This design was run with modified .lib files in place of the original ASAP7 PDK's. Gate delays, capacitances and power were changed (see the excerpt below), so these are not the results of the original ASAP7. The PDK's .lef, .gds and wire RC files are unchanged.

==> src/rtl/hub75_scan_ctrl_if.sv <==
// ---------------------------------------------------------------------------
// hub75_scan_ctrl_if
//
// Groups the two external buses of the HUB75 scan controller:
//   - frame-buffer read port: fb_rd_en / fb_addr out, fb_rdata back one
//     cycle after the strobe ({R0,G0,B0,R1,G1,B1}, each BITS wide)
//   - panel connector pins: row address A..D, serial colour R0..B1,
//     SCLK, LAT, oe_n
//
// Modports:
//   master - the scan controller (drives strobe, address and panel pins)
//   slave  - frame buffer / panel side (drives fb_rdata, observes the rest)
//
// Handshake: there is no back-pressure. A read issued with fb_rd_en=1 in
// cycle n is always answered by fb_rdata valid in cycle n+1; the controller
// never waits on the frame buffer.
// ---------------------------------------------------------------------------
interface hub75_scan_ctrl_if #(
    parameter int BITS = 4
);
    logic                fb_rd_en;
    logic [9:0]          fb_addr;
    logic [6*BITS-1:0]   fb_rdata;

    logic                A;
    logic                B;
    logic                C;
    logic                D;
    logic                R0;
    logic                G0;
    logic                B0;
    logic                R1;
    logic                G1;
    logic                B1;
    logic                SCLK;
    logic                LAT;
    logic                oe_n;

    modport master (
        output fb_rd_en, fb_addr,
        input  fb_rdata,
        output A, B, C, D,
        output R0, G0, B0, R1, G1, B1,
        output SCLK, LAT, oe_n
    );

    modport slave (
        input  fb_rd_en, fb_addr,
        output fb_rdata,
        input  A, B, C, D,
        input  R0, G0, B0, R1, G1, B1,
        input  SCLK, LAT, oe_n
    );
endinterface

==> src/rtl/hub75_scan_ctrl.sv <==
// ---------------------------------------------------------------------------
// hub75_scan_ctrl
//
// Scan controller for a 64x32, 1/16-scan HUB75 panel. For each of the 16
// rows and each of the BITS bit planes it reads one row of the frame buffer,
// shifts it into the panel, latches it and lights it for BASE_TIME<<plane
// cycles (binary-coded modulation). Both half-panels are driven in parallel:
// R0/G0/B0 carry row r, R1/G1/B1 carry row r+16.
//
// Ports:
//   clk        system clock
//   rst        asynchronous reset, active low
//   en         run enable; checked in IDLE and at the end of every DISPLAY
//   bus        hub75_scan_ctrl_if.master: frame-buffer read port + panel pins
//   busy       high whenever the FSM is not in IDLE
//   frame_done one-cycle pulse after the last lit cycle of row 15 / last plane
//   dbg_state  current FSM state (state_t encoding)
//
// Every output is a flop. Output next-values are derived from the FSM's
// next state, so each registered output lines up with the state it belongs
// to. COLS must not exceed 64 (fb_addr carries a 6-bit column).
// ---------------------------------------------------------------------------
module hub75_scan_ctrl #(
    parameter int BITS      = 4,
    parameter int BASE_TIME = 8,
    parameter int COLS      = 64
) (
    input  logic                 clk,
    input  logic                 rst,
    input  logic                 en,
    hub75_scan_ctrl_if.master    bus,
    output logic                 busy,
    output logic                 frame_done,
    output logic [2:0]           dbg_state
);

    localparam int PW = (BITS > 1) ? $clog2(BITS) : 1;
    localparam int TW = $clog2(2 * COLS + 2);
    // Sized for the longest plane so BITS=8 cannot overflow.
    localparam int DW = $clog2((BASE_TIME << (BITS - 1)) + 1);

    localparam logic [TW-1:0] SHIFT_LAST = TW'(2 * COLS + 1);
    localparam logic [TW-1:0] RD_END     = TW'(2 * COLS);
    localparam logic [TW-1:0] FIRST_RISE = TW'(3);
    localparam logic [PW-1:0] PLANE_LAST = PW'(BITS - 1);

    typedef enum logic [2:0] {
        S_IDLE    = 3'd0,
        S_SHIFT   = 3'd1,
        S_BLANK   = 3'd2,
        S_LATCH   = 3'd3,
        S_DISPLAY = 3'd4
    } state_t;

    state_t          state_q, state_d;
    logic [TW-1:0]   shift_t_q, shift_t_d;
    logic [DW-1:0]   disp_t_q, disp_t_d;
    logic [3:0]      row_q, row_d;
    logic [PW-1:0]   plane_q, plane_d;

    logic            fb_rd_en_q, fb_rd_en_d;
    logic [9:0]      fb_addr_q, fb_addr_d;
    logic [3:0]      row_addr_q, row_addr_d;
    logic [5:0]      rgb_q, rgb_d;
    logic            sclk_q, sclk_d;
    logic            lat_q, lat_d;
    logic            oe_n_q, oe_n_d;
    logic            busy_q, busy_d;
    logic            frame_done_q, frame_done_d;

    logic [DW-1:0]   disp_last;
    logic [BITS-1:0] r0_w, g0_w, b0_w, r1_w, g1_w, b1_w;

    assign disp_last = (DW'(BASE_TIME) << plane_q) - DW'(1);

    assign r0_w = bus.fb_rdata[6*BITS-1 -: BITS];
    assign g0_w = bus.fb_rdata[5*BITS-1 -: BITS];
    assign b0_w = bus.fb_rdata[4*BITS-1 -: BITS];
    assign r1_w = bus.fb_rdata[3*BITS-1 -: BITS];
    assign g1_w = bus.fb_rdata[2*BITS-1 -: BITS];
    assign b1_w = bus.fb_rdata[BITS-1 -: BITS];

    always_comb begin
        state_d      = state_q;
        shift_t_d    = shift_t_q;
        disp_t_d     = disp_t_q;
        row_d        = row_q;
        plane_d      = plane_q;
        frame_done_d = 1'b0;

        case (state_q)
            S_IDLE: begin
                if (en) begin
                    state_d   = S_SHIFT;
                    shift_t_d = '0;
                end
            end
            S_SHIFT: begin
                if (shift_t_q == SHIFT_LAST) begin
                    state_d = S_BLANK;
                end else begin
                    shift_t_d = shift_t_q + TW'(1);
                end
            end
            S_BLANK: begin
                state_d = S_LATCH;
            end
            S_LATCH: begin
                state_d  = S_DISPLAY;
                disp_t_d = '0;
            end
            S_DISPLAY: begin
                if (disp_t_q == disp_last) begin
                    frame_done_d = (row_q == 4'd15) && (plane_q == PLANE_LAST);
                    if (plane_q == PLANE_LAST) begin
                        plane_d = '0;
                        row_d   = row_q + 4'd1;
                    end else begin
                        plane_d = plane_q + PW'(1);
                    end
                    shift_t_d = '0;
                    // en only matters here, so a row-plane is never cut short.
                    if (en) begin
                        state_d = S_SHIFT;
                    end else begin
                        state_d = S_IDLE;
                        row_d   = '0;
                        plane_d = '0;
                    end
                end else begin
                    disp_t_d = disp_t_q + DW'(1);
                end
            end
            default: begin
                state_d = S_IDLE;
            end
        endcase

        // Even SHIFT cycles issue reads; column c is read at t=2c.
        fb_rd_en_d = (state_d == S_SHIFT) && !shift_t_d[0] && (shift_t_d < RD_END);
        fb_addr_d  = fb_rd_en_d ? {row_d, 6'(shift_t_d >> 1)} : fb_addr_q;

        // Rising SCLK on odd cycles from t=3: data loaded at t=2c+2 is
        // clocked in at t=2c+3.
        sclk_d = (state_d == S_SHIFT) && shift_t_d[0] && (shift_t_d >= FIRST_RISE);

        lat_d  = (state_d == S_LATCH);
        oe_n_d = (state_d != S_DISPLAY);
        busy_d = (state_d != S_IDLE);

        // Row pins move only while blanked, so the lit row never glitches.
        row_addr_d = row_addr_q;
        if (state_d == S_BLANK) begin
            row_addr_d = row_d;
        end else if (state_d == S_IDLE) begin
            row_addr_d = '0;
        end

        // Read data is valid on odd SHIFT cycles, one cycle after the strobe.
        rgb_d = rgb_q;
        if ((state_q == S_SHIFT) && shift_t_q[0] && (shift_t_q < RD_END)) begin
            rgb_d = {r0_w[plane_q], g0_w[plane_q], b0_w[plane_q],
                     r1_w[plane_q], g1_w[plane_q], b1_w[plane_q]};
        end
    end

    always_ff @(posedge clk or negedge rst) begin
        if (!rst) begin
            state_q      <= S_IDLE;
            shift_t_q    <= '0;
            disp_t_q     <= '0;
            row_q        <= '0;
            plane_q      <= '0;
            fb_rd_en_q   <= 1'b0;
            fb_addr_q    <= '0;
            row_addr_q   <= '0;
            rgb_q        <= '0;
            sclk_q       <= 1'b0;
            lat_q        <= 1'b0;
            oe_n_q       <= 1'b1;
            busy_q       <= 1'b0;
            frame_done_q <= 1'b0;
        end else begin
            state_q      <= state_d;
            shift_t_q    <= shift_t_d;
            disp_t_q     <= disp_t_d;
            row_q        <= row_d;
            plane_q      <= plane_d;
            fb_rd_en_q   <= fb_rd_en_d;
            fb_addr_q    <= fb_addr_d;
            row_addr_q   <= row_addr_d;
            rgb_q        <= rgb_d;
            sclk_q       <= sclk_d;
            lat_q        <= lat_d;
            oe_n_q       <= oe_n_d;
            busy_q       <= busy_d;
            frame_done_q <= frame_done_d;
        end
    end

    assign bus.fb_rd_en = fb_rd_en_q;
    assign bus.fb_addr  = fb_addr_q;
    assign {bus.D, bus.C, bus.B, bus.A} = row_addr_q;
    assign {bus.R0, bus.G0, bus.B0, bus.R1, bus.G1, bus.B1} = rgb_q;
    assign bus.SCLK     = sclk_q;
    assign bus.LAT      = lat_q;
    assign bus.oe_n     = oe_n_q;
    assign busy         = busy_q;
    assign frame_done   = frame_done_q;
    assign dbg_state    = state_q;

endmodule

==> src/flat_wrapper.sv <==
// flat-port wrapper written by rule: the top's interface ports become plain ports
module hub75_scan_ctrl_flat 
#(
    parameter int BITS      = 4,
    parameter int BASE_TIME = 8,
    parameter int COLS      = 64
)
  (clk, rst, en, busy, frame_done, dbg_state, bus_fb_rd_en, bus_fb_addr, bus_fb_rdata, bus_A, bus_B, bus_C, bus_D, bus_R0, bus_G0, bus_B0, bus_R1, bus_G1, bus_B1, bus_SCLK, bus_LAT, bus_oe_n);
  hub75_scan_ctrl_if #(.BITS(BITS)) bus_i ();
  input  logic clk;
  input  logic rst;
  input  logic en;
  output logic busy;
  output logic frame_done;
  output logic [2:0] dbg_state;
  output wire logic [$bits(bus_i.fb_rd_en)-1:0] bus_fb_rd_en;
  output wire logic [$bits(bus_i.fb_addr)-1:0] bus_fb_addr;
  input wire logic [$bits(bus_i.fb_rdata)-1:0] bus_fb_rdata;
  output wire logic [$bits(bus_i.A)-1:0] bus_A;
  output wire logic [$bits(bus_i.B)-1:0] bus_B;
  output wire logic [$bits(bus_i.C)-1:0] bus_C;
  output wire logic [$bits(bus_i.D)-1:0] bus_D;
  output wire logic [$bits(bus_i.R0)-1:0] bus_R0;
  output wire logic [$bits(bus_i.G0)-1:0] bus_G0;
  output wire logic [$bits(bus_i.B0)-1:0] bus_B0;
  output wire logic [$bits(bus_i.R1)-1:0] bus_R1;
  output wire logic [$bits(bus_i.G1)-1:0] bus_G1;
  output wire logic [$bits(bus_i.B1)-1:0] bus_B1;
  output wire logic [$bits(bus_i.SCLK)-1:0] bus_SCLK;
  output wire logic [$bits(bus_i.LAT)-1:0] bus_LAT;
  output wire logic [$bits(bus_i.oe_n)-1:0] bus_oe_n;
  assign bus_fb_rd_en = bus_i.fb_rd_en;
  assign bus_fb_addr = bus_i.fb_addr;
  assign bus_i.fb_rdata = bus_fb_rdata;
  assign bus_A = bus_i.A;
  assign bus_B = bus_i.B;
  assign bus_C = bus_i.C;
  assign bus_D = bus_i.D;
  assign bus_R0 = bus_i.R0;
  assign bus_G0 = bus_i.G0;
  assign bus_B0 = bus_i.B0;
  assign bus_R1 = bus_i.R1;
  assign bus_G1 = bus_i.G1;
  assign bus_B1 = bus_i.B1;
  assign bus_SCLK = bus_i.SCLK;
  assign bus_LAT = bus_i.LAT;
  assign bus_oe_n = bus_i.oe_n;
  hub75_scan_ctrl #(.BITS(BITS), .BASE_TIME(BASE_TIME), .COLS(COLS)) u_core (.clk(clk), .rst(rst), .en(en), .bus(bus_i), .busy(busy), .frame_done(frame_done), .dbg_state(dbg_state));
endmodule
==> config.mk <==
export PLATFORM = asap7
export DESIGN_NAME = hub75_scan_ctrl_flat
export DESIGN_NICKNAME = d
export VERILOG_FILES = /design/src/rtl/hub75_scan_ctrl_if.sv /design/src/rtl/hub75_scan_ctrl.sv /design/src/flat_wrapper.sv
export SDC_FILE = /design/constraint.sdc
export NUM_CORES = 1
export LEC_CHECK = 0
export BUFFER_PORTS_ARGS = -buffer_cell BUFx4_ASAP7_75t_R
export CAP_MARGIN = 30
export CORE_UTILIZATION = 35
export CORNER = TC
export DETAILED_ROUTE_END_ITERATION = 7
export GPL_ROUTABILITY_DRIVEN = 0
export SYNTH_ARGS = -nofsm -noshare
export SYNTH_HDL_FRONTEND = slang
export SYNTH_SLANG_ARGS = --single-unit
export TC_NLDM_LIB_FILES = /design/modified/asap7sc7p5t_AO_RVT_TT_nldm_211120.lib /design/modified/asap7sc7p5t_INVBUF_RVT_TT_nldm_220122.lib /design/modified/asap7sc7p5t_OA_RVT_TT_nldm_211120.lib /design/modified/asap7sc7p5t_SIMPLE_RVT_TT_nldm_211120.lib /design/modified/asap7sc7p5t_SEQ_RVT_TT_nldm_220123.lib
==> constraint.sdc <==
# times in ps, capacitances in fF
create_clock -name clk -period 440 [get_ports clk]
set_input_delay 22 -clock clk [delete_from_list [all_inputs] [get_ports clk]]
set_output_delay 22 -clock clk [all_outputs]
set_load 0.5 [all_outputs]
==> asap7_excerpts/config.mk <==
# Excerpt of asap7/config.mk
# A value set with ?= is a default, which the design's own settings replace.
export DONT_USE_CELLS          = *x1p*_ASAP7* *xp*_ASAP7*
export DONT_USE_CELLS          += SDF* ICG*
export IO_PLACER_H             ?= M4
export IO_PLACER_V             ?= M5
export MIN_ROUTING_LAYER       ?= M2
export MIN_CLK_ROUTING_LAYER   ?= M4
export MAX_ROUTING_LAYER       ?= M7
==> asap7_excerpts/tech.lef <==
# Excerpt of asap7/lef/asap7_tech_1x_201209.lef
LAYER M2
  TYPE ROUTING ;
  DIRECTION HORIZONTAL ;
  WIDTH 0.018 ;
  PITCH 0.045 0.036 ;
END M2
LAYER M3
  TYPE ROUTING ;
  DIRECTION VERTICAL ;
  PITCH 0.036 ;
  WIDTH 0.018 ;
END M3
LAYER M4
  TYPE ROUTING ;
  DIRECTION HORIZONTAL ;
  PITCH 0.048 ;
  WIDTH 0.024 ;
END M4
LAYER M5
  TYPE ROUTING ;
  DIRECTION VERTICAL ;
  PITCH 0.048 ;
  WIDTH 0.024 ;
END M5
LAYER M6
  TYPE ROUTING ;
  DIRECTION HORIZONTAL ;
  PITCH 0.064 ;
  WIDTH 0.032 ;
END M6
LAYER M7
  TYPE ROUTING ;
  DIRECTION VERTICAL ;
  PITCH 0.064 ;
  WIDTH 0.032 ;
  TYPE ROUTING ;
  DIRECTION VERTICAL ;
END M7
# Excerpt of asap7/lef/asap7sc7p5t_28_R_1x_220121a.lef
SITE asap7sc7p5t
  CLASS CORE ;
  SIZE 0.054 BY 0.270 ;
END asap7sc7p5t
==> asap7_excerpts/setRC.tcl <==
# Excerpt of asap7/setRC.tcl
# Resistance in kohm and capacitance in fF, per um of wire. Final timing uses extracted values instead.
set_layer_rc -layer M2 -resistance 4.62311E-02 -capacitance 1.84542E-01
set_layer_rc -layer M3 -resistance 3.63251E-02 -capacitance 1.53955E-01
set_layer_rc -layer M4 -resistance 2.03083E-02 -capacitance 1.89434E-01
set_layer_rc -layer M5 -resistance 1.93005E-02 -capacitance 1.71593E-01
set_layer_rc -layer M6 -resistance 1.18619E-02 -capacitance 1.76146E-01
set_layer_rc -layer M7 -resistance 1.25311E-02 -capacitance 1.47030E-01
set_wire_rc -signal -resistance 3.23151E-02 -capacitance 1.73323E-01
set_wire_rc -clock -resistance 5.13971E-02 -capacitance 1.44549E-01
==> asap7_excerpts/modified/cells.lib <==
/* modified .lib (not the original values) */
/* An excerpt, not the whole library; the values are the modified ones that the flow read. Cells:
   for some kinds of gate, the type with the most instances after synthesis (run 1). It also covers
   part of the worst setup path after synthesis (run 1). Delay tables are given for some arcs of
   that path, cut to the rows and columns near its slews and loads. Of an arc's conditions, only
   those that set its delay on the path are kept. Further tables are examples, with their first few
   index points only. Units and nominal conditions, the same in each file, are given once. Other
   cells, attributes and tables are omitted. */
/* /design/modified/asap7sc7p5t_AO_RVT_TT_nldm_211120.lib (modified) */
library (asap7sc7p5t_AO_RVT_TT_nldm_211120) {
  delay_model : table_lookup;
  capacitive_load_unit (1,ff);
  leakage_power_unit : "1pW";
  time_unit : "1ps";
  voltage_unit : "1V";
  nom_voltage : 0.7;
  lu_table_template (delay_template_7x7_x1) {
    variable_1 : input_net_transition;
    variable_2 : total_output_net_capacitance;
  }
  power_lut_template (power_template_7x7_x1) {
    variable_1 : input_transition_time;
    variable_2 : total_output_net_capacitance;
  }
  cell (AO21x1_ASAP7_75t_R) {
    area : 0.08748;
    leakage_power () {
      value : 98.2797;
    }
    pin (Y) {
      direction : output;
      function : "(A1 * A2) + (B)";
      internal_power () {
        related_pin : "B";
        when : "(!A1 * !A2)";
        rise_power (power_template_7x7_x1) {
          index_1 ("5, 10, 20");
          index_2 ("0.72, 1.44, 2.88");
          values ( \
            "0.0849005, 0.0883058, 0.0910938", \
            "0.0814061, 0.0846191, 0.0875095", \
            "0.0779822, 0.0806901, 0.0843377" \
          );
        }
      }
    }
    pin (A1) {
      direction : input;
      capacitance : 0.472621;
    }
    pin (A2) {
      direction : input;
      capacitance : 0.484517;
    }
    pin (B) {
      direction : input;
      capacitance : 0.485126;
    }
  }
  cell (AOI211x1_ASAP7_75t_R) {
    area : 0.17496;
    pin (Y) {
      direction : output;
      function : "(!A1 * !B * !C) + (!A2 * !B * !C)";
      timing () {
        related_pin : "A2";
        timing_sense : negative_unate;
        timing_type : combinational;
        cell_rise (delay_template_7x7_x1) {
          index_1 ("10, 20, 40, 80");
          index_2 ("1.44, 2.88");
          values ( \
            "19.6918, 28.5531", \
            "21.8995, 30.8233", \
            "25.3761, 34.9297", \
            "30.2022, 41.089" \
          );
        }
      }
    }
    pin (A1) {
      direction : input;
      capacitance : 0.698149;
    }
    pin (A2) {
      direction : input;
      capacitance : 0.769299;
    }
    pin (B) {
      direction : input;
      capacitance : 0.748571;
    }
    pin (C) {
      direction : input;
      capacitance : 0.819561;
    }
  }
}
/* /design/modified/asap7sc7p5t_INVBUF_RVT_TT_nldm_220122.lib (modified) */
library (asap7sc7p5t_INVBUF_RVT_TT_nldm_211120) {
  lu_table_template (delay_template_7x7_x1) {
    variable_1 : input_net_transition;
    variable_2 : total_output_net_capacitance;
  }
  power_lut_template (power_template_7x7_x1) {
    variable_1 : input_transition_time;
    variable_2 : total_output_net_capacitance;
  }
  cell (BUFx2_ASAP7_75t_R) {
    area : 0.0729;
    leakage_power () {
      value : 55.9347;
    }
    pin (Y) {
      direction : output;
      function : "A";
    }
    pin (A) {
      direction : input;
      capacitance : 0.443452;
    }
  }
  cell (BUFx6f_ASAP7_75t_R) {
    area : 0.1458;
    pin (Y) {
      direction : output;
      function : "A";
      timing () {
        related_pin : "A";
        timing_sense : positive_unate;
        timing_type : combinational;
        cell_rise (delay_template_7x7_x1) {
          index_1 ("20, 40");
          index_2 ("2.88, 5.76, 11.52");
          values ( \
            "27.4184, 30.7638, 36.6586", \
            "34.3473, 37.7951, 43.7547" \
          );
        }
      }
    }
    pin (A) {
      direction : input;
      capacitance : 0.998382;
    }
  }
  cell (INVx1_ASAP7_75t_R) {
    area : 0.04374;
    leakage_power () {
      value : 21.4867;
    }
    pin (Y) {
      direction : output;
      function : "!A";
      timing () {
        related_pin : "A";
        timing_sense : negative_unate;
        timing_type : combinational;
        cell_rise (delay_template_7x7_x1) {
          index_1 ("5, 10");
          index_2 ("0.72, 1.44");
          values ( \
            "7.87415, 11.219", \
            "9.91727, 13.2421" \
          );
        }
      }
      internal_power () {
        related_pin : "A";
        rise_power (power_template_7x7_x1) {
          index_1 ("5, 10, 20");
          index_2 ("0.72, 1.44");
          values ( \
            "0.0838874, 0.0860823", \
            "0.0802035, 0.0822742", \
            "0.0789118, 0.0802208" \
          );
        }
      }
    }
    pin (A) {
      direction : input;
      capacitance : 0.582732;
    }
  }
}
/* /design/modified/asap7sc7p5t_OA_RVT_TT_nldm_211120.lib (modified) */
library (asap7sc7p5t_OA_RVT_TT_nldm_211120) {
  lu_table_template (delay_template_7x7_x1) {
    variable_1 : input_net_transition;
    variable_2 : total_output_net_capacitance;
  }
  cell (OA21x2_ASAP7_75t_R) {
    area : 0.10206;
    leakage_power () {
      value : 133.367;
    }
    pin (Y) {
      direction : output;
      function : "(A1 * B) + (A2 * B)";
      timing () {
        related_pin : "B";
        timing_sense : positive_unate;
        timing_type : combinational;
        when : "(A1 * !A2)";
        cell_rise (delay_template_7x7_x1) {
          index_1 ("10, 20");
          index_2 ("1.44, 2.88");
          values ( \
            "21.567, 25.0224", \
            "23.7185, 27.1683" \
          );
        }
      }
    }
    pin (A1) {
      direction : input;
      capacitance : 0.610152;
    }
    pin (A2) {
      direction : input;
      capacitance : 0.64338;
    }
    pin (B) {
      direction : input;
      capacitance : 0.629919;
    }
  }
}
/* /design/modified/asap7sc7p5t_SIMPLE_RVT_TT_nldm_211120.lib (modified) */
library (asap7sc7p5t_SIMPLE_RVT_TT_nldm_211120) {
  lu_table_template (delay_template_7x7_x1) {
    variable_1 : input_net_transition;
    variable_2 : total_output_net_capacitance;
  }
  cell (AND3x1_ASAP7_75t_R) {
    area : 0.08748;
    leakage_power () {
      value : 58.4408;
    }
    pin (Y) {
      direction : output;
      function : "(A * B * C)";
      timing () {
        related_pin : "A";
        timing_sense : positive_unate;
        timing_type : combinational;
        cell_rise (delay_template_7x7_x1) {
          index_1 ("5, 10, 20");
          index_2 ("0.72, 1.44, 2.88");
          values ( \
            "28.2551, 33.1344, 41.4789", \
            "29.9267, 34.867, 43.1157", \
            "33.624, 38.4223, 46.7522" \
          );
        }
      }
    }
    pin (A) {
      direction : input;
      capacitance : 0.477702;
    }
    pin (B) {
      direction : input;
      capacitance : 0.447942;
    }
    pin (C) {
      direction : input;
      capacitance : 0.447355;
    }
  }
  cell (NAND2x1_ASAP7_75t_R) {
    area : 0.08748;
    leakage_power () {
      value : 74.8131;
    }
    pin (Y) {
      direction : output;
      function : "(!A) + (!B)";
      timing () {
        related_pin : "A";
        timing_sense : negative_unate;
        timing_type : combinational;
        cell_rise (delay_template_7x7_x1) {
          index_1 ("5, 10, 20");
          index_2 ("0.72, 1.44");
          values ( \
            "8.71676, 11.2067", \
            "10.1577, 12.7294", \
            "13.2306, 15.7538" \
          );
        }
      }
    }
    pin (A) {
      direction : input;
      capacitance : 0.831754;
    }
    pin (B) {
      direction : input;
      capacitance : 0.831878;
    }
  }
  cell (NOR2x1_ASAP7_75t_R) {
    area : 0.08748;
    leakage_power () {
      value : 54.1614;
    }
    pin (Y) {
      direction : output;
      function : "(!A * !B)";
      timing () {
        related_pin : "A";
        timing_sense : negative_unate;
        timing_type : combinational;
        cell_rise (delay_template_7x7_x1) {
          index_1 ("5, 10");
          index_2 ("0.72, 1.44");
          values ( \
            "9.30614, 12.1194", \
            "10.8138, 13.6492" \
          );
        }
      }
    }
    pin (A) {
      direction : input;
      capacitance : 0.991346;
    }
    pin (B) {
      direction : input;
      capacitance : 1.00701;
    }
  }
  cell (OR3x1_ASAP7_75t_R) {
    area : 0.08748;
    leakage_power () {
      value : 44.4539;
    }
    pin (Y) {
      direction : output;
      function : "(A) + (B) + (C)";
    }
    pin (A) {
      direction : input;
      capacitance : 0.550103;
    }
    pin (B) {
      direction : input;
      capacitance : 0.514348;
    }
    pin (C) {
      direction : input;
      capacitance : 0.514614;
    }
  }
  cell (OR3x2_ASAP7_75t_R) {
    area : 0.10206;
    pin (Y) {
      direction : output;
      function : "(A) + (B) + (C)";
      timing () {
        related_pin : "C";
        timing_sense : positive_unate;
        timing_type : combinational;
        cell_fall (delay_template_7x7_x1) {
          index_1 ("20, 40, 80, 160");
          index_2 ("2.88, 5.76, 11.52");
          values ( \
            "56.3238, 65.1406, 79.8493", \
            "61.4852, 70.2812, 84.912", \
            "69.7134, 78.7932, 93.7465", \
            "82.2949, 91.7776, 107.16" \
          );
        }
      }
    }
    pin (A) {
      direction : input;
      capacitance : 0.550058;
    }
    pin (B) {
      direction : input;
      capacitance : 0.512534;
    }
    pin (C) {
      direction : input;
      capacitance : 0.539837;
    }
  }
  cell (TIEHIx1_ASAP7_75t_R) {
    area : 0.04374;
    leakage_power () {
      value : 0.745308;
    }
    pin (H) {
      direction : output;
      function : "1";
    }
  }
  cell (XNOR2x2_ASAP7_75t_R) {
    area : 0.16038;
    leakage_power () {
      value : 94.6148;
    }
    pin (Y) {
      direction : output;
      function : "(A * B) + (!A * !B)";
      timing () {
        related_pin : "A";
        timing_sense : positive_unate;
        timing_type : combinational;
        when : "B";
        cell_rise (delay_template_7x7_x1) {
          index_1 ("5, 10, 20");
          index_2 ("1.44, 2.88");
          values ( \
            "21.4503, 25.0704", \
            "22.5813, 26.2009", \
            "24.7835, 28.391" \
          );
        }
      }
    }
    pin (A) {
      direction : input;
      capacitance : 0.904569;
    }
    pin (B) {
      direction : input;
      capacitance : 0.874524;
    }
  }
}
/* /design/modified/asap7sc7p5t_SEQ_RVT_TT_nldm_220123.lib (modified) */
library (asap7sc7p5t_SEQ_RVT_TT_nldm_220123) {
  lu_table_template (delay_template_7x7) {
    variable_1 : input_net_transition;
    variable_2 : total_output_net_capacitance;
  }
  power_lut_template (passive_power_template_7x1) {
    variable_1 : input_transition_time;
  }
  cell (DFFASRHQNx1_ASAP7_75t_R) {
    area : 0.37908;
    leakage_power () {
      value : 233.73;
    }
    pin (QN) {
      direction : output;
      function : "IQN";
      timing () {
        related_pin : "CLK";
        timing_sense : non_unate;
        timing_type : rising_edge;
        cell_fall (delay_template_7x7) {
          index_1 ("5, 10");
          index_2 ("1.44, 2.88, 5.76, 11.52");
          values ( \
            "57.5517, 66.5439, 79.8388, 101.237", \
            "59.2593, 68.2559, 81.5508, 102.954" \
          );
        }
      }
    }
    pin (CLK) {
      direction : input;
      capacitance : 0.370319;
      internal_power () {
        when : "(!D * !RESETN * !SETN * !QN)";
        rise_power (passive_power_template_7x1) {
          index_1 ("5, 10, 20");
          values ( \
            "0.154868, 0.153183, 0.150352" \
          );
        }
      }
    }
    pin (D) {
      direction : input;
      capacitance : 0.449343;
    }
    pin (RESETN) {
      direction : input;
      capacitance : 0.591832;
    }
    pin (SETN) {
      direction : input;
      capacitance : 0.86356;
    }
    ff (IQN,IQNN) {
      clear : "!SETN";
      clocked_on : "CLK";
      next_state : "!D";
      preset : "!RESETN";
    }
  }
}
Results with the modified .lib:
# Cells and area after synthesis (run 1), for the excerpt's cell types
[synth_cells_by_type] cell="INVx1" n=53 total_area_um2=2.318
[synth_cells_by_type] cell="DFFASRHQNx1" n=50 total_area_um2=18.954
[synth_cells_by_type] cell="AO21x1" n=34 total_area_um2=2.974
[synth_cells_by_type] cell="OA21x2" n=19 total_area_um2=1.939
[synth_cells_by_type] cell="NAND2x1" n=19 total_area_um2=1.662
[synth_cells_by_type] cell="OR3x1" n=17 total_area_um2=1.487
[synth_cells_by_type] cell="BUFx2" n=13 total_area_um2=0.948
[synth_cells_by_type] cell="AOI211x1" n=9 total_area_um2=1.575
[synth_cells_by_type] cell="AND3x1" n=9 total_area_um2=0.787
[synth_cells_by_type] cell="NOR2x1" n=8 total_area_um2=0.700
[synth_cells_by_type] cell="BUFx6f" n=5 total_area_um2=0.729
[synth_cells_by_type] cell="XNOR2x2" n=3 total_area_um2=0.481
[synth_cells_by_type] cell="OR3x2" n=3 total_area_um2=0.306
[synth_cells_by_type] cell="TIEHIx1" n=1 total_area_um2=0.044
[synth_cells_by_type] cell="other types (20)" n=72 total_area_um2=8.077
[synth_cells_by_type] cell="all cells" n=315 total_area_um2=42.982

# Slew, load and delay along the worst setup path after synthesis (run 1)
# OpenSTA, ideal clock, no wires.
[synth_path_start] path_kind="register -> register" launch_clk_at_ps=0.0
[synth_path_arcs] cell="DFFASRHQNx1" pins="CLK->QN" edge_in_out="rise->fall" input_slew_ps=0.0 output_load_fF=3.32 arc_delay_ps=66.9
[synth_path_arcs] cell="OR3x2" pins="C->Y" edge_in_out="fall->fall" input_slew_ps=40.6 output_load_fF=4.41 arc_delay_ps=66.3
[synth_path_arcs] cell="AO221x1" pins="C->Y" edge_in_out="fall->fall" input_slew_ps=33.0 output_load_fF=1.76 arc_delay_ps=43.1
[synth_path_arcs] cell="OR3x2" pins="C->Y" edge_in_out="fall->fall" input_slew_ps=20.3 output_load_fF=3.15 arc_delay_ps=57.2
[synth_path_arcs] cell="OR3x2" pins="C->Y" edge_in_out="fall->fall" input_slew_ps=27.2 output_load_fF=3.72 arc_delay_ps=60.8
[synth_path_arcs] cell="AOI211x1" pins="A2->Y" edge_in_out="fall->rise" input_slew_ps=30.3 output_load_fF=1.83 arc_delay_ps=26.2
[synth_path_arcs] cell="BUFx6f" pins="A->Y" edge_in_out="rise->rise" input_slew_ps=34.8 output_load_fF=4.85 arc_delay_ps=34.9
[synth_path_arcs] cell="AO21x1" pins="A2->Y" edge_in_out="rise->rise" input_slew_ps=17.0 output_load_fF=0.63 arc_delay_ps=20.9
[synth_path_arcs] cell="OA21x2" pins="B->Y" edge_in_out="rise->rise" input_slew_ps=11.3 output_load_fF=0.45 arc_delay_ps=19.5
[synth_path_end] arrival_ps=395.7 required_time_ps=421.5 slack_ps=25.8

Results with the modified .lib:
==> results of run 1 <==
-- flip-flops by register name, summed over array words and instances, names as in the netlist --
register / cells
u_core.bus.fb_addr: 10
u_core.shift_t_q: 8
u_core.disp_t_q: 7
u_core.rgb_q: 6
u_core.row_addr_q: 4
u_core.row_q: 4
u_core.dbg_state: 3
u_core.plane_q: 2
u_core.bus.LAT: 1
u_core.bus.SCLK: 1
u_core.bus.fb_rd_en: 1
u_core.bus.oe_n: 1
u_core.busy: 1
u_core.frame_done: 1
-- worst max-delay path, delay by kind of cell (launching register included) --
family,cells,cell delay [ps]
and+or+nand+nor,3,160
buffers and inverters,2,73
xor gates and xnor gates,1,32
AOI/OAI and AO/OA,3,73
DFF,1,73
-- cell families after synthesis --
group / synth area share (%)
xor+xnor: 1.49
other cells: 0.102
compound gates: 26.3
simple gates: 17.9
buf+inv: 10.1
flops: 44.1
-- layout make-up --
type / instances / area [um^2] / area share (%)
clock buffers: 7 / 0.758 / 1.40
clock inverters: 1 / 0.0583 / 0.108
inverters: 57 / 2.55 / 4.72
multi-input cells: 188 / 19.6 / 36.3
flip-flops and latches: 50 / 19.0 / 35.0
well taps: 80 / 2.33 / 4.31
tie cells: 50 / 2.19 / 4.04
repair buffers: 79 / 7.63 / 14.1
-- worst max-delay path by stage --
stage | startpoint | to
2_1_floorplan | u_core.disp_t_q[0] | u_core.bus.fb_addr[5]
6_report | u_core.plane_q[0] | u_core.bus.fb_addr[8]
4_1_cts | u_core.plane_q[0] | u_core.bus.fb_addr[7]
3_3_place_gp | u_core.plane_q[0] | u_core.bus.fb_addr[3]
3_5_place_dp | u_core.plane_q[0] | u_core.bus.fb_addr[1]
5_1_grt | u_core.plane_q[0] | u_core.bus.fb_addr[6]
-- per-stage QoR --
step | utilization (%) | area (um^2) | std cells
finish | 45.5 | 54.1 | 512
global route | 45.5 | 54.1 | 512
CTS | 45.2 | 53.8 | 509
detailed placement | 43.9 | 52.2 | 491
global placement | 43.9 | 52.2 | 491
floorplan | - | 45.1 | 364
-- what timing repair did --
item | CTS | global route
setup endpoints to repair | 0 | 10
hold endpoints to repair | 56 | 0
setup buffers | 0 | 3
hold buffers | 10 | 0
resized for setup | 0 | 1
-- power by group through the flow --
stage                     clock [mW]  sequential [mW]  combinational [mW]
after floorplan                    0           0.0576              0.0126
after global placement             0           0.0579              0.0220
after detailed placement           0           0.0579              0.0221
after CTS                     0.0542           0.0560              0.0231
after global routing          0.0571           0.0560              0.0255
final                         0.0521           0.0559              0.0233
-- per-layer routing --
| metal | GRT usage, % | up-vias | wire [um] |
|---|---|---|---|
| M1 | - | 1236 | - |
| M2 | 14.4 | 1726 | 333 |
| M3 | 13.0 | 164 | 409 |
| M4 | 2.61 | 38 | 85 |
| M5 | 1.52 | 0 | 25 |
| M6 | 0 | 0 | 0 |
| M7 | 0 | - | 0 |
-- synthesized netlist by cell type (9+ instances only) --
library cell	instances	share of area, %
OA211x2	9	2.4
AO21x1	34	6.9
OAI21x1	12	3.3
DFFASRHQNx1	50	44
OA21x2	19	4.5
OR3x1	17	3.5
OR2x2	11	2.2
BUFx2	13	2.2
INVx1	53	5.4
AOI211x1	9	3.7
AND3x1	9	1.8
NAND2x1	19	3.9
==> results_dict.tcl, run 1 <==
set metrics [dict create \
    cap_violations 0 \
    drc_errors 0 \
    initial_core_util_pct 36.1 \
    row_count 40 \
    vias 3164 \
    drive_gt1_share_pct 33.8 \
    core-area_um2 119 \
    synth_flop_cell "DFFASRHQNx1" \
    setup_viol 0 \
    grt-ovfl-total 0 \
    die_h_um 13.1 \
    seqPwrFrac_pct 42.6 \
    fin_total_pwr_mw 0.131 \
    cts_tree "done" \
    die-area_um2 171 \
    outcome "complete, no violations" \
    num_io_pins 56 \
    p_leak_nw 28.8 \
    internal_power_mw 0.0820 \
    holdWs_ps 6.86 \
    cts.sinks 50 \
    nNetsFinal 458 \
    antennaDiodeCount 0 \
    final_common_cell "BUFx4" \
    synth_area_per_cell_um2 0.136 \
    final_cell_mix "60 x BUFx4, 53 x INVx1, 50 x DFFASRHQNx1, 50 x TIEHIx1, 34 x AO21x1" \
    grt_pass1_vias 3059 \
    fin_crit_ps 429 \
    reg2reg_slack_ps 11 \
    path_cells "BUFx3, XNOR2x2, AND3x1, OR3x2, OR3x2, AOI211x1, BUFx6f, AO21x1, OA21x2" \
    place_ws_ps 7.96 \
    firstDrtPassIters 5 \
    synthArstFlopShare_pct 100 \
    grt_first_pass_wirelength_mm 1.43 \
    r2r_end "u_core.bus.fb_addr[8]" \
    nFillCells 632 \
    vias_per_cell 6.18 \
    drt.antenna.violating_nets 0 \
    grt_usage_pct 6.44 \
    r2r-start "u_core.plane_q[0]" \
    cts_root_buffer "BUFx4" \
    final_hold_viol_count 0 \
    slowest_stage "DFFASRHQNx1" \
    critPathMaxFanout 10 \
    ys_types 34 \
    syn_to_final_growth_pct 25.9 \
    p_clk_share_pct 39.7 \
    grt_max_degree 32 \
    port_buffers 55 \
    hpwl_um 668 \
    path_clk_slew_ps 32 \
    cts_buffers 5 \
    slowest_delay_ps 73 \
    critPathRequiredTime_ps 504 \
    yosys_warnings 1 \
    worst_pin_slew_ps 123 \
    drv_slew 0 \
    drt_wl_total_um 855 \
    power_frac_comb_pct 17.7 \
    min_period_over_period_pct 97.4 \
    ir_drop_uv 1060 \
    drt_iter0_drc 53 \
    critPathKind "reg -> reg" \
    fmaxAchievable_mhz 2330 \
    clock_latency_ps 81 \
    die_w_um 13.1 \
    tns_ps 0 \
    cp-end-kind "flop" \
    yosysSeqAreaShare_pct 44.1 \
    relSlewSlack_pct 61.5 \
    cp_common_cell "OR3x2" \
    min_path_type "in -> async" \
    switching_share_pct 37.5 \
    worst_r2r_path_depth 9 \
    arrival_ps 493 \
    finalWorstSetupSlack_ps 11.4 \
    start_kind "flop" \
    netlist_area_um2 43.0 \
    clockBufferDepth 2 \
    p_per_area_nw_per_um2 2430 \
    htreeDepth 2 \
    avgRoutedWirePerCell_um 1.67 \
    ys_ff_latch 50 \
    netlist_instances 315 \
    p_sw_mw 0.0492 \
    finalClockSkew_ps 5.64 \
]
Power figures use the tool's default switching activity.
==> inputs of run 2 (changes only) <==
--- a/config.mk
+++ b/config.mk
@@ -5,6 +5,7 @@
 export SDC_FILE = /design/constraint.sdc
 export NUM_CORES = 1
 export LEC_CHECK = 0
+export ABC_AREA = 1
 export BUFFER_PORTS_ARGS = -buffer_cell BUFx4_ASAP7_75t_R
 export CAP_MARGIN = 30
 export CORE_UTILIZATION = 35
Results with the modified .lib:
==> run 2 against run 1 <==
Effect of this change:
- sequential cell count unchanged
- sequential share of layout area decreased by 1.9 points
- combinational power increased to 10 times the previous value
- total power increased to 3.0 times the previous value
- sequential power increased by 91%
- critical path type unchanged
- count of clock-buffer cells in the layout decreased by 1
==> results_dict.tcl, run 2 <==
set metrics [dict create \
    outcome "complete, no violations" \
    fmaxAchievable_mhz 2740 \
    num_io_pins 56 \
    netlist_area_um2 46.7 \
    nNetsFinal 486 \
    drt_wl_total_um 901 \
    drt.antenna.violating_nets 0 \
    cts_buffers 5 \
    die_w_um 13.6 \
    wl_m3_um 442 \
    antennaDiodeCount 0 \
    nFillCells 710 \
    fin_crit_ps 365 \
    ir_drop_uv 3230 \
    grt_first_pass_wirelength_mm 1.47 \
    die_h_um 13.6 \
    synth_flop_cell "DFFASRHQNx1" \
    synth.area.top_cells "DFFASRHQNx1 41%, NAND2x1 12%, AO21x1 7.3%" \
    grt_max_degree 50 \
    die-area_um2 184 \
    firstDrtPassIters 3 \
    m2Wirelength_um 366 \
    postCtsSetupRepairBufs 0 \
    start_kind "flop" \
    netlist_instances 351 \
    final_common_cell "NAND2x1" \
    largest_reg_flops 10 \
    cap_violations 0 \
    startpoint "u_core.plane_q[1]" \
    row_count 42 \
    htreeDepth 2 \
    cp-end-kind "flop" \
    synth.top_cells.by_count "63 x NAND2x1, 57 x INVx1, 50 x DFFASRHQNx1" \
    final_cell_mix "63 x NAND2x1, 60 x BUFx4, 57 x INVx1" \
    synth_top_area_share_pct 40.5 \
    clockBufferDepth 2 \
    synth_area_per_cell_um2 0.133 \
    finalClockSkew_ps 4.13 \
    worst_pin_slew_ps 110 \
    r2r-start "u_core.plane_q[1]" \
    yosys_warnings 1 \
    clock_latency_ps 82 \
    holdWs_ps 6.34 \
    critPathMaxFanout 13 \
    setup_viol 0 \
    vias 3164 \
    ys_ff_latch 50 \
    synth_top_area_cell "DFFASRHQNx1" \
    drv_slew 0 \
    final_hold_viol_count 0 \
    rsz0062_at_grt "false" \
    min_period_over_period_pct 83.0 \
    yosysMostFrequentCell "NAND2x1" \
    avgRoutedWirePerCell_um 1.66 \
    critPathKind "reg -> reg" \
    cts_tree "done" \
    wl_m4_um 54 \
    relSlewSlack_pct 65.7 \
    final_util_pct 43.8 \
    grt_pass1_vias 3084 \
    drc_errors 0 \
    p_leak_nw 27.7 \
    multi_input_area_um2 23.3 \
    syn_to_final_growth_pct 22.3 \
    core-area_um2 130 \
    final_cell_area_um2 57.2 \
    p_per_area_nw_per_um2 6990 \
    cts_root_buffer "BUFx4" \
    grt_usage_pct 6.35 \
    cts.sinks 50 \
    place_area_um2 55.8 \
    postCtsHoldBufs 5 \
    seq_area_um2 19.0 \
    grt-ovfl-total 0 \
    hpwl_um 703 \
    fin_total_pwr_mw 0.400 \
    critPathRequiredTime_ps 507 \
    synthArstFlopShare_pct 100 \
    drive_gt1_share_pct 22.6 \
    vias_per_cell 5.82 \
    arrival_ps 432 \
    min_path_type "in -> reg" \
    yosysSeqAreaShare_pct 40.5 \
    hp-start "bus_fb_rdata[23]" \
    initial_core_util_pct 35.8 \
    drt_iter0_drc 36 \
    tns_ps 0 \
    ys_types 27 \
    port_buffers 55 \
    path_clk_slew_ps 34 \
]
## run 2: cell types whose count changed after synthesis, moves of 9 or more
cell	previous run	this run
OA21x2	19	3
OR2x2	11	0
OR3x1	17	3
NOR2x1	8	27
NAND2x2	1	12
NAND2x1	19	63
AOI21x1	4	16
AOI211x1	9	0
NAND3x1	0	15
## run 2: layout make-up
type | count | share of cell area (%)
Multi-Input combinational cell | 223 | 40.8
Sequential cell | 50 | 33.2
Timing Repair Buffer | 63 | 11.0
Inverter | 66 | 5.46
Tap cell | 84 | 4.28
Tie cell | 50 | 3.83
Clock buffer | 6 | 1.20
Clock inverter | 2 | 0.255
## run 2: per-stage QoR
step,setup WS [ps],std cells
floorplan,120,400
global placement,85.1,530
detailed placement,80.4,530
CTS,74.7,543
global route,57.2,544
finish,74.8,544
## run 2: per-layer routing
metal | vias up | global-route usage, % | part of all wire (%)
M5 | 0 | 2.56 | 4.2
M4 | 37 | 1.85 | 6.0
M7 | - | 0 | 0
M3 | 120 | 12.7 | 49
M1 | 1253 | - | -
M2 | 1754 | 13.9 | 41
M6 | 0 | 0 | 0
## run 2: critical path: stages, from the launching register on
cell         delay [ps]
DFFASRHQNx1         109
XNOR2x1              44
NAND2x1              12
NAND2x1              21
NOR2x1               25
NAND3x1              27
AOI21x1              23
NAND3x1              50
NAND2x1              20
NAND2x2              13
## run 2: where the power goes
part / total, mW / internal [mW] / leakage (nW) / switching [mW]
clock network: 0.0553 / 0.0170 / 0.407 / 0.0383
logic: 0.238 / 0.0775 / 21.0 / 0.160
registers: 0.107 / 0.0843 / 6.29 / 0.0227
total: 0.400 / 0.179 / 27.7 / 0.221
## run 2: cell families after synthesis
group | count (synthesis) | share of synthesized area [%]
buf+inv | 77 | 9.45
flops | 50 | 40.5
simple gates | 139 | 30.9
compound gates | 78 | 16.9
other cells | 1 | 0.0936
xor+xnor | 6 | 2.09
## run 2: final timing paths
kind	slack, ps	cells after the start	to
min in group asynchronous	28	5	u_core.bus.oe_n
setup reg to reg	75	9	u_core.bus.fb_addr[6]
hold / removal	6	4	u_core.rgb_q[5]
max in group asynchronous	333	6	u_core.row_addr_q[0]
hold reg to reg	61	1	u_core.disp_t_q[5]
setup / recovery	75	9	u_core.bus.fb_addr[6]
==> inputs of run 3 (changes only) <==
==> constraint.sdc (replaced) <==
# times in ps, capacitances in fF
create_clock -name clk -period 340 [get_ports clk]
set_input_delay 17 -clock clk [delete_from_list [all_inputs] [get_ports clk]]
set_output_delay 17 -clock clk [all_outputs]
set_load 0.5 [all_outputs]
Results with the modified .lib:
==> run 3 against run 2 <==
Effect of this change:
- utilization rose by 1.3 points
- setup slack got worse by 63 ps
- critical endpoint is now u_core.bus.fb_addr[0]
- cell count rose by 2.9%
==> results_dict.tcl, run 3 (synthesis results as in run 2) <==
set metrics [dict create \
    worst_r2r_path_depth 11 \
    seqPwrFrac_pct 25.8 \
    port_buffers 55 \
    die-area_um2 184 \
    final_common_cell "NAND2x1" \
    hpwl_um 694 \
    final_cell_area_um2 58.8 \
    grt_first_pass_wirelength_mm 1.49 \
    cts.sinks 50 \
    setup_viol 0 \
    power_frac_comb_pct 62.4 \
    cap_violations 0 \
    drive_gt1_share_pct 25.6 \
    initial_core_util_pct 35.8 \
    cts_tree "done" \
    grt_pass1_vias 3197 \
    critPathRequiredTime_ps 405 \
    row_count 42 \
    vias_per_cell 5.77 \
    avgRoutedWirePerCell_um 1.61 \
    drv_slew 0 \
    htreeDepth 2 \
    switching_share_pct 55.1 \
    cts_buffers 5 \
    r2r_end "u_core.bus.fb_addr[0]" \
    rsz0062_at_grt "false" \
    path_buf_inv 2 \
    critPathMaxFanout 6 \
    p_per_area_nw_per_um2 9020 \
    fin_crit_ps 328 \
    nNetsFinal 503 \
    grt-ovfl-total 0 \
    grt_max_degree 50 \
    finalClockSkew_ps 4.62 \
    slowest_delay_ps 74 \
    num_io_pins 56 \
    drt_wl_total_um 899 \
    crit_family "simple AND/OR/NAND/NOR gates" \
    ir_drop_uv 2760 \
    nFillCells 711 \
    largest_reg_flops 10 \
    worst_pin_slew_ps 109 \
    antennaDiodeCount 0 \
    p_clk_share_pct 11.8 \
    finalWorstSetupSlack_ps 11.9 \
    drc_errors 0 \
    drt_iter0_drc 49 \
    drt.antenna.violating_nets 0 \
    start_kind "flop" \
    clock_latency_ps 80 \
    core-area_um2 130 \
    place_area_um2 56.9 \
    vias 3229 \
    critPathKind "reg -> reg" \
    tns_ps 0 \
    slowest_stage "DFFASRHQNx1" \
    path_clk_slew_ps 32 \
    p_sw_mw 0.293 \
    path_cells "BUFx6f, XNOR2x1, NAND2x1, NAND2x1, OAI21x1, AOI21x1, NOR2x1, INVx3, NOR2x2, NAND2x1, NAND2x2" \
    outcome "complete, no violations" \
    internal_power_mw 0.238 \
    grt_usage_pct 6.35 \
    final_cell_mix "63 x NAND2x1, 60 x BUFx4, 57 x INVx1" \
    place_ws_ps 5.28 \
    die_h_um 13.6 \
    firstDrtPassIters 3 \
    clockBufferDepth 2 \
    arrival_ps 393 \
    syn_to_final_growth_pct 25.8 \
    r2r-start "u_core.plane_q[1]" \
    min_path_type "in -> async" \
    cts_root_buffer "BUFx4" \
    final_hold_viol_count 0 \
    cp-end-kind "flop" \
    reg2reg_slack_ps 12 \
    p_leak_nw 29.2 \
    die_w_um 13.6 \
    min_period_over_period_pct 96.5 \
    fmaxAchievable_mhz 3050 \
    cp_common_cell "NAND2x1" \
    relSlewSlack_pct 65.9 \
]
==> run 3: cell types whose count changed in the layout (fill, tap and decap cells not counted), sizes merged <==
cell  previous run  this run
BUF             69        86
INV             68        66
NOR2            30        31
==> run 3: layer usage <==
layer | vias to the layer above | wire length [um] | part of all wire [%] | track usage [%]
M6 | 0 | 0 | 0 | 0
M4 | 33 | 59 | 6.6 | 1.92
M1 | 1285 | - | - | -
M7 | - | 0 | 0 | 0
M3 | 117 | 459 | 51 | 13.3
M2 | 1794 | 353 | 39 | 13.9
M5 | 0 | 27 | 3.0 | 1.75
==> run 3: metrics by stage <==
stage / instances / power (mW) / utilization, % / hold slack, ps
2_1_floorplan: 400 / 0.394 / - / -9.40
3_3_place_gp: 542 / 0.455 / 43.7 / 58.6
3_5_place_dp: 542 / 0.457 / 43.7 / 59.6
4_1_cts: 555 / 0.526 / 44.7 / 2.44
5_1_grt: 560 / 0.563 / 45.1 / 1.09
6_report: 560 / 0.531 / 45.1 / 3.73
==> run 3: repair_timing <==
action,4_1_cts,5_1_grt
pin swaps,0,3
setup buffers,1,4
endpoints found under the hold margin,53,0
setup endpoints to repair,2,12
hold buffers,5,0
gates cloned,0,1
==> run 3: power by group through the flow <==
stage / Combinational (mW) / Sequential [mW] / Clock, mW
after floorplan: 0.258 / 0.136 / 0
after global placement: 0.315 / 0.140 / 0
after detailed placement: 0.317 / 0.140 / 0
after CTS: 0.324 / 0.137 / 0.0652
after global routing: 0.354 / 0.139 / 0.0696
final: 0.331 / 0.137 / 0.0627
==> run 3: worst register-to-register path, stage by stage, from the launching register on <==
cell and delay (ps):
DFFASRHQNx1 74, BUFx6f 36, XNOR2x1 25, NAND2x1 14, NAND2x1 16, OAI21x1 26, AOI21x1 17, NOR2x1 28
INVx3 25, NOR2x2 26, NAND2x1 17, NAND2x2 9
==> run 3: final cells by class <==
class | count | area, um^2 | area share (%)
Tap cell | 84 | 2.45 | 4.16
Timing Repair Buffer | 79 | 7.83 | 13.3
Inverter | 66 | 3.12 | 5.30
Sequential cell | 50 | 19.0 | 32.2
Multi-Input combinational cell | 224 | 23.6 | 40.2
Tie cell | 50 | 2.19 | 3.72
Clock buffer | 7 | 0.656 | 1.12
==> run 3: worst max-delay path by stage <==
stage	slack, ps	to	depth (start not counted)	startpoint
4_1_cts	4	u_core.bus.fb_addr[7]	11	u_core.shift_t_q[0]
3_3_place_gp	10	u_core.bus.fb_addr[3]	9	u_core.plane_q[1]
3_5_place_dp	5	u_core.bus.fb_addr[0]	9	u_core.plane_q[1]
6_report	12	u_core.bus.fb_addr[0]	11	u_core.plane_q[1]
5_1_grt	0.4	u_core.bus.fb_addr[7]	11	u_core.shift_t_q[0]
2_1_floorplan	20	u_core.bus.fb_addr[6]	13	u_core.shift_t_q[0]
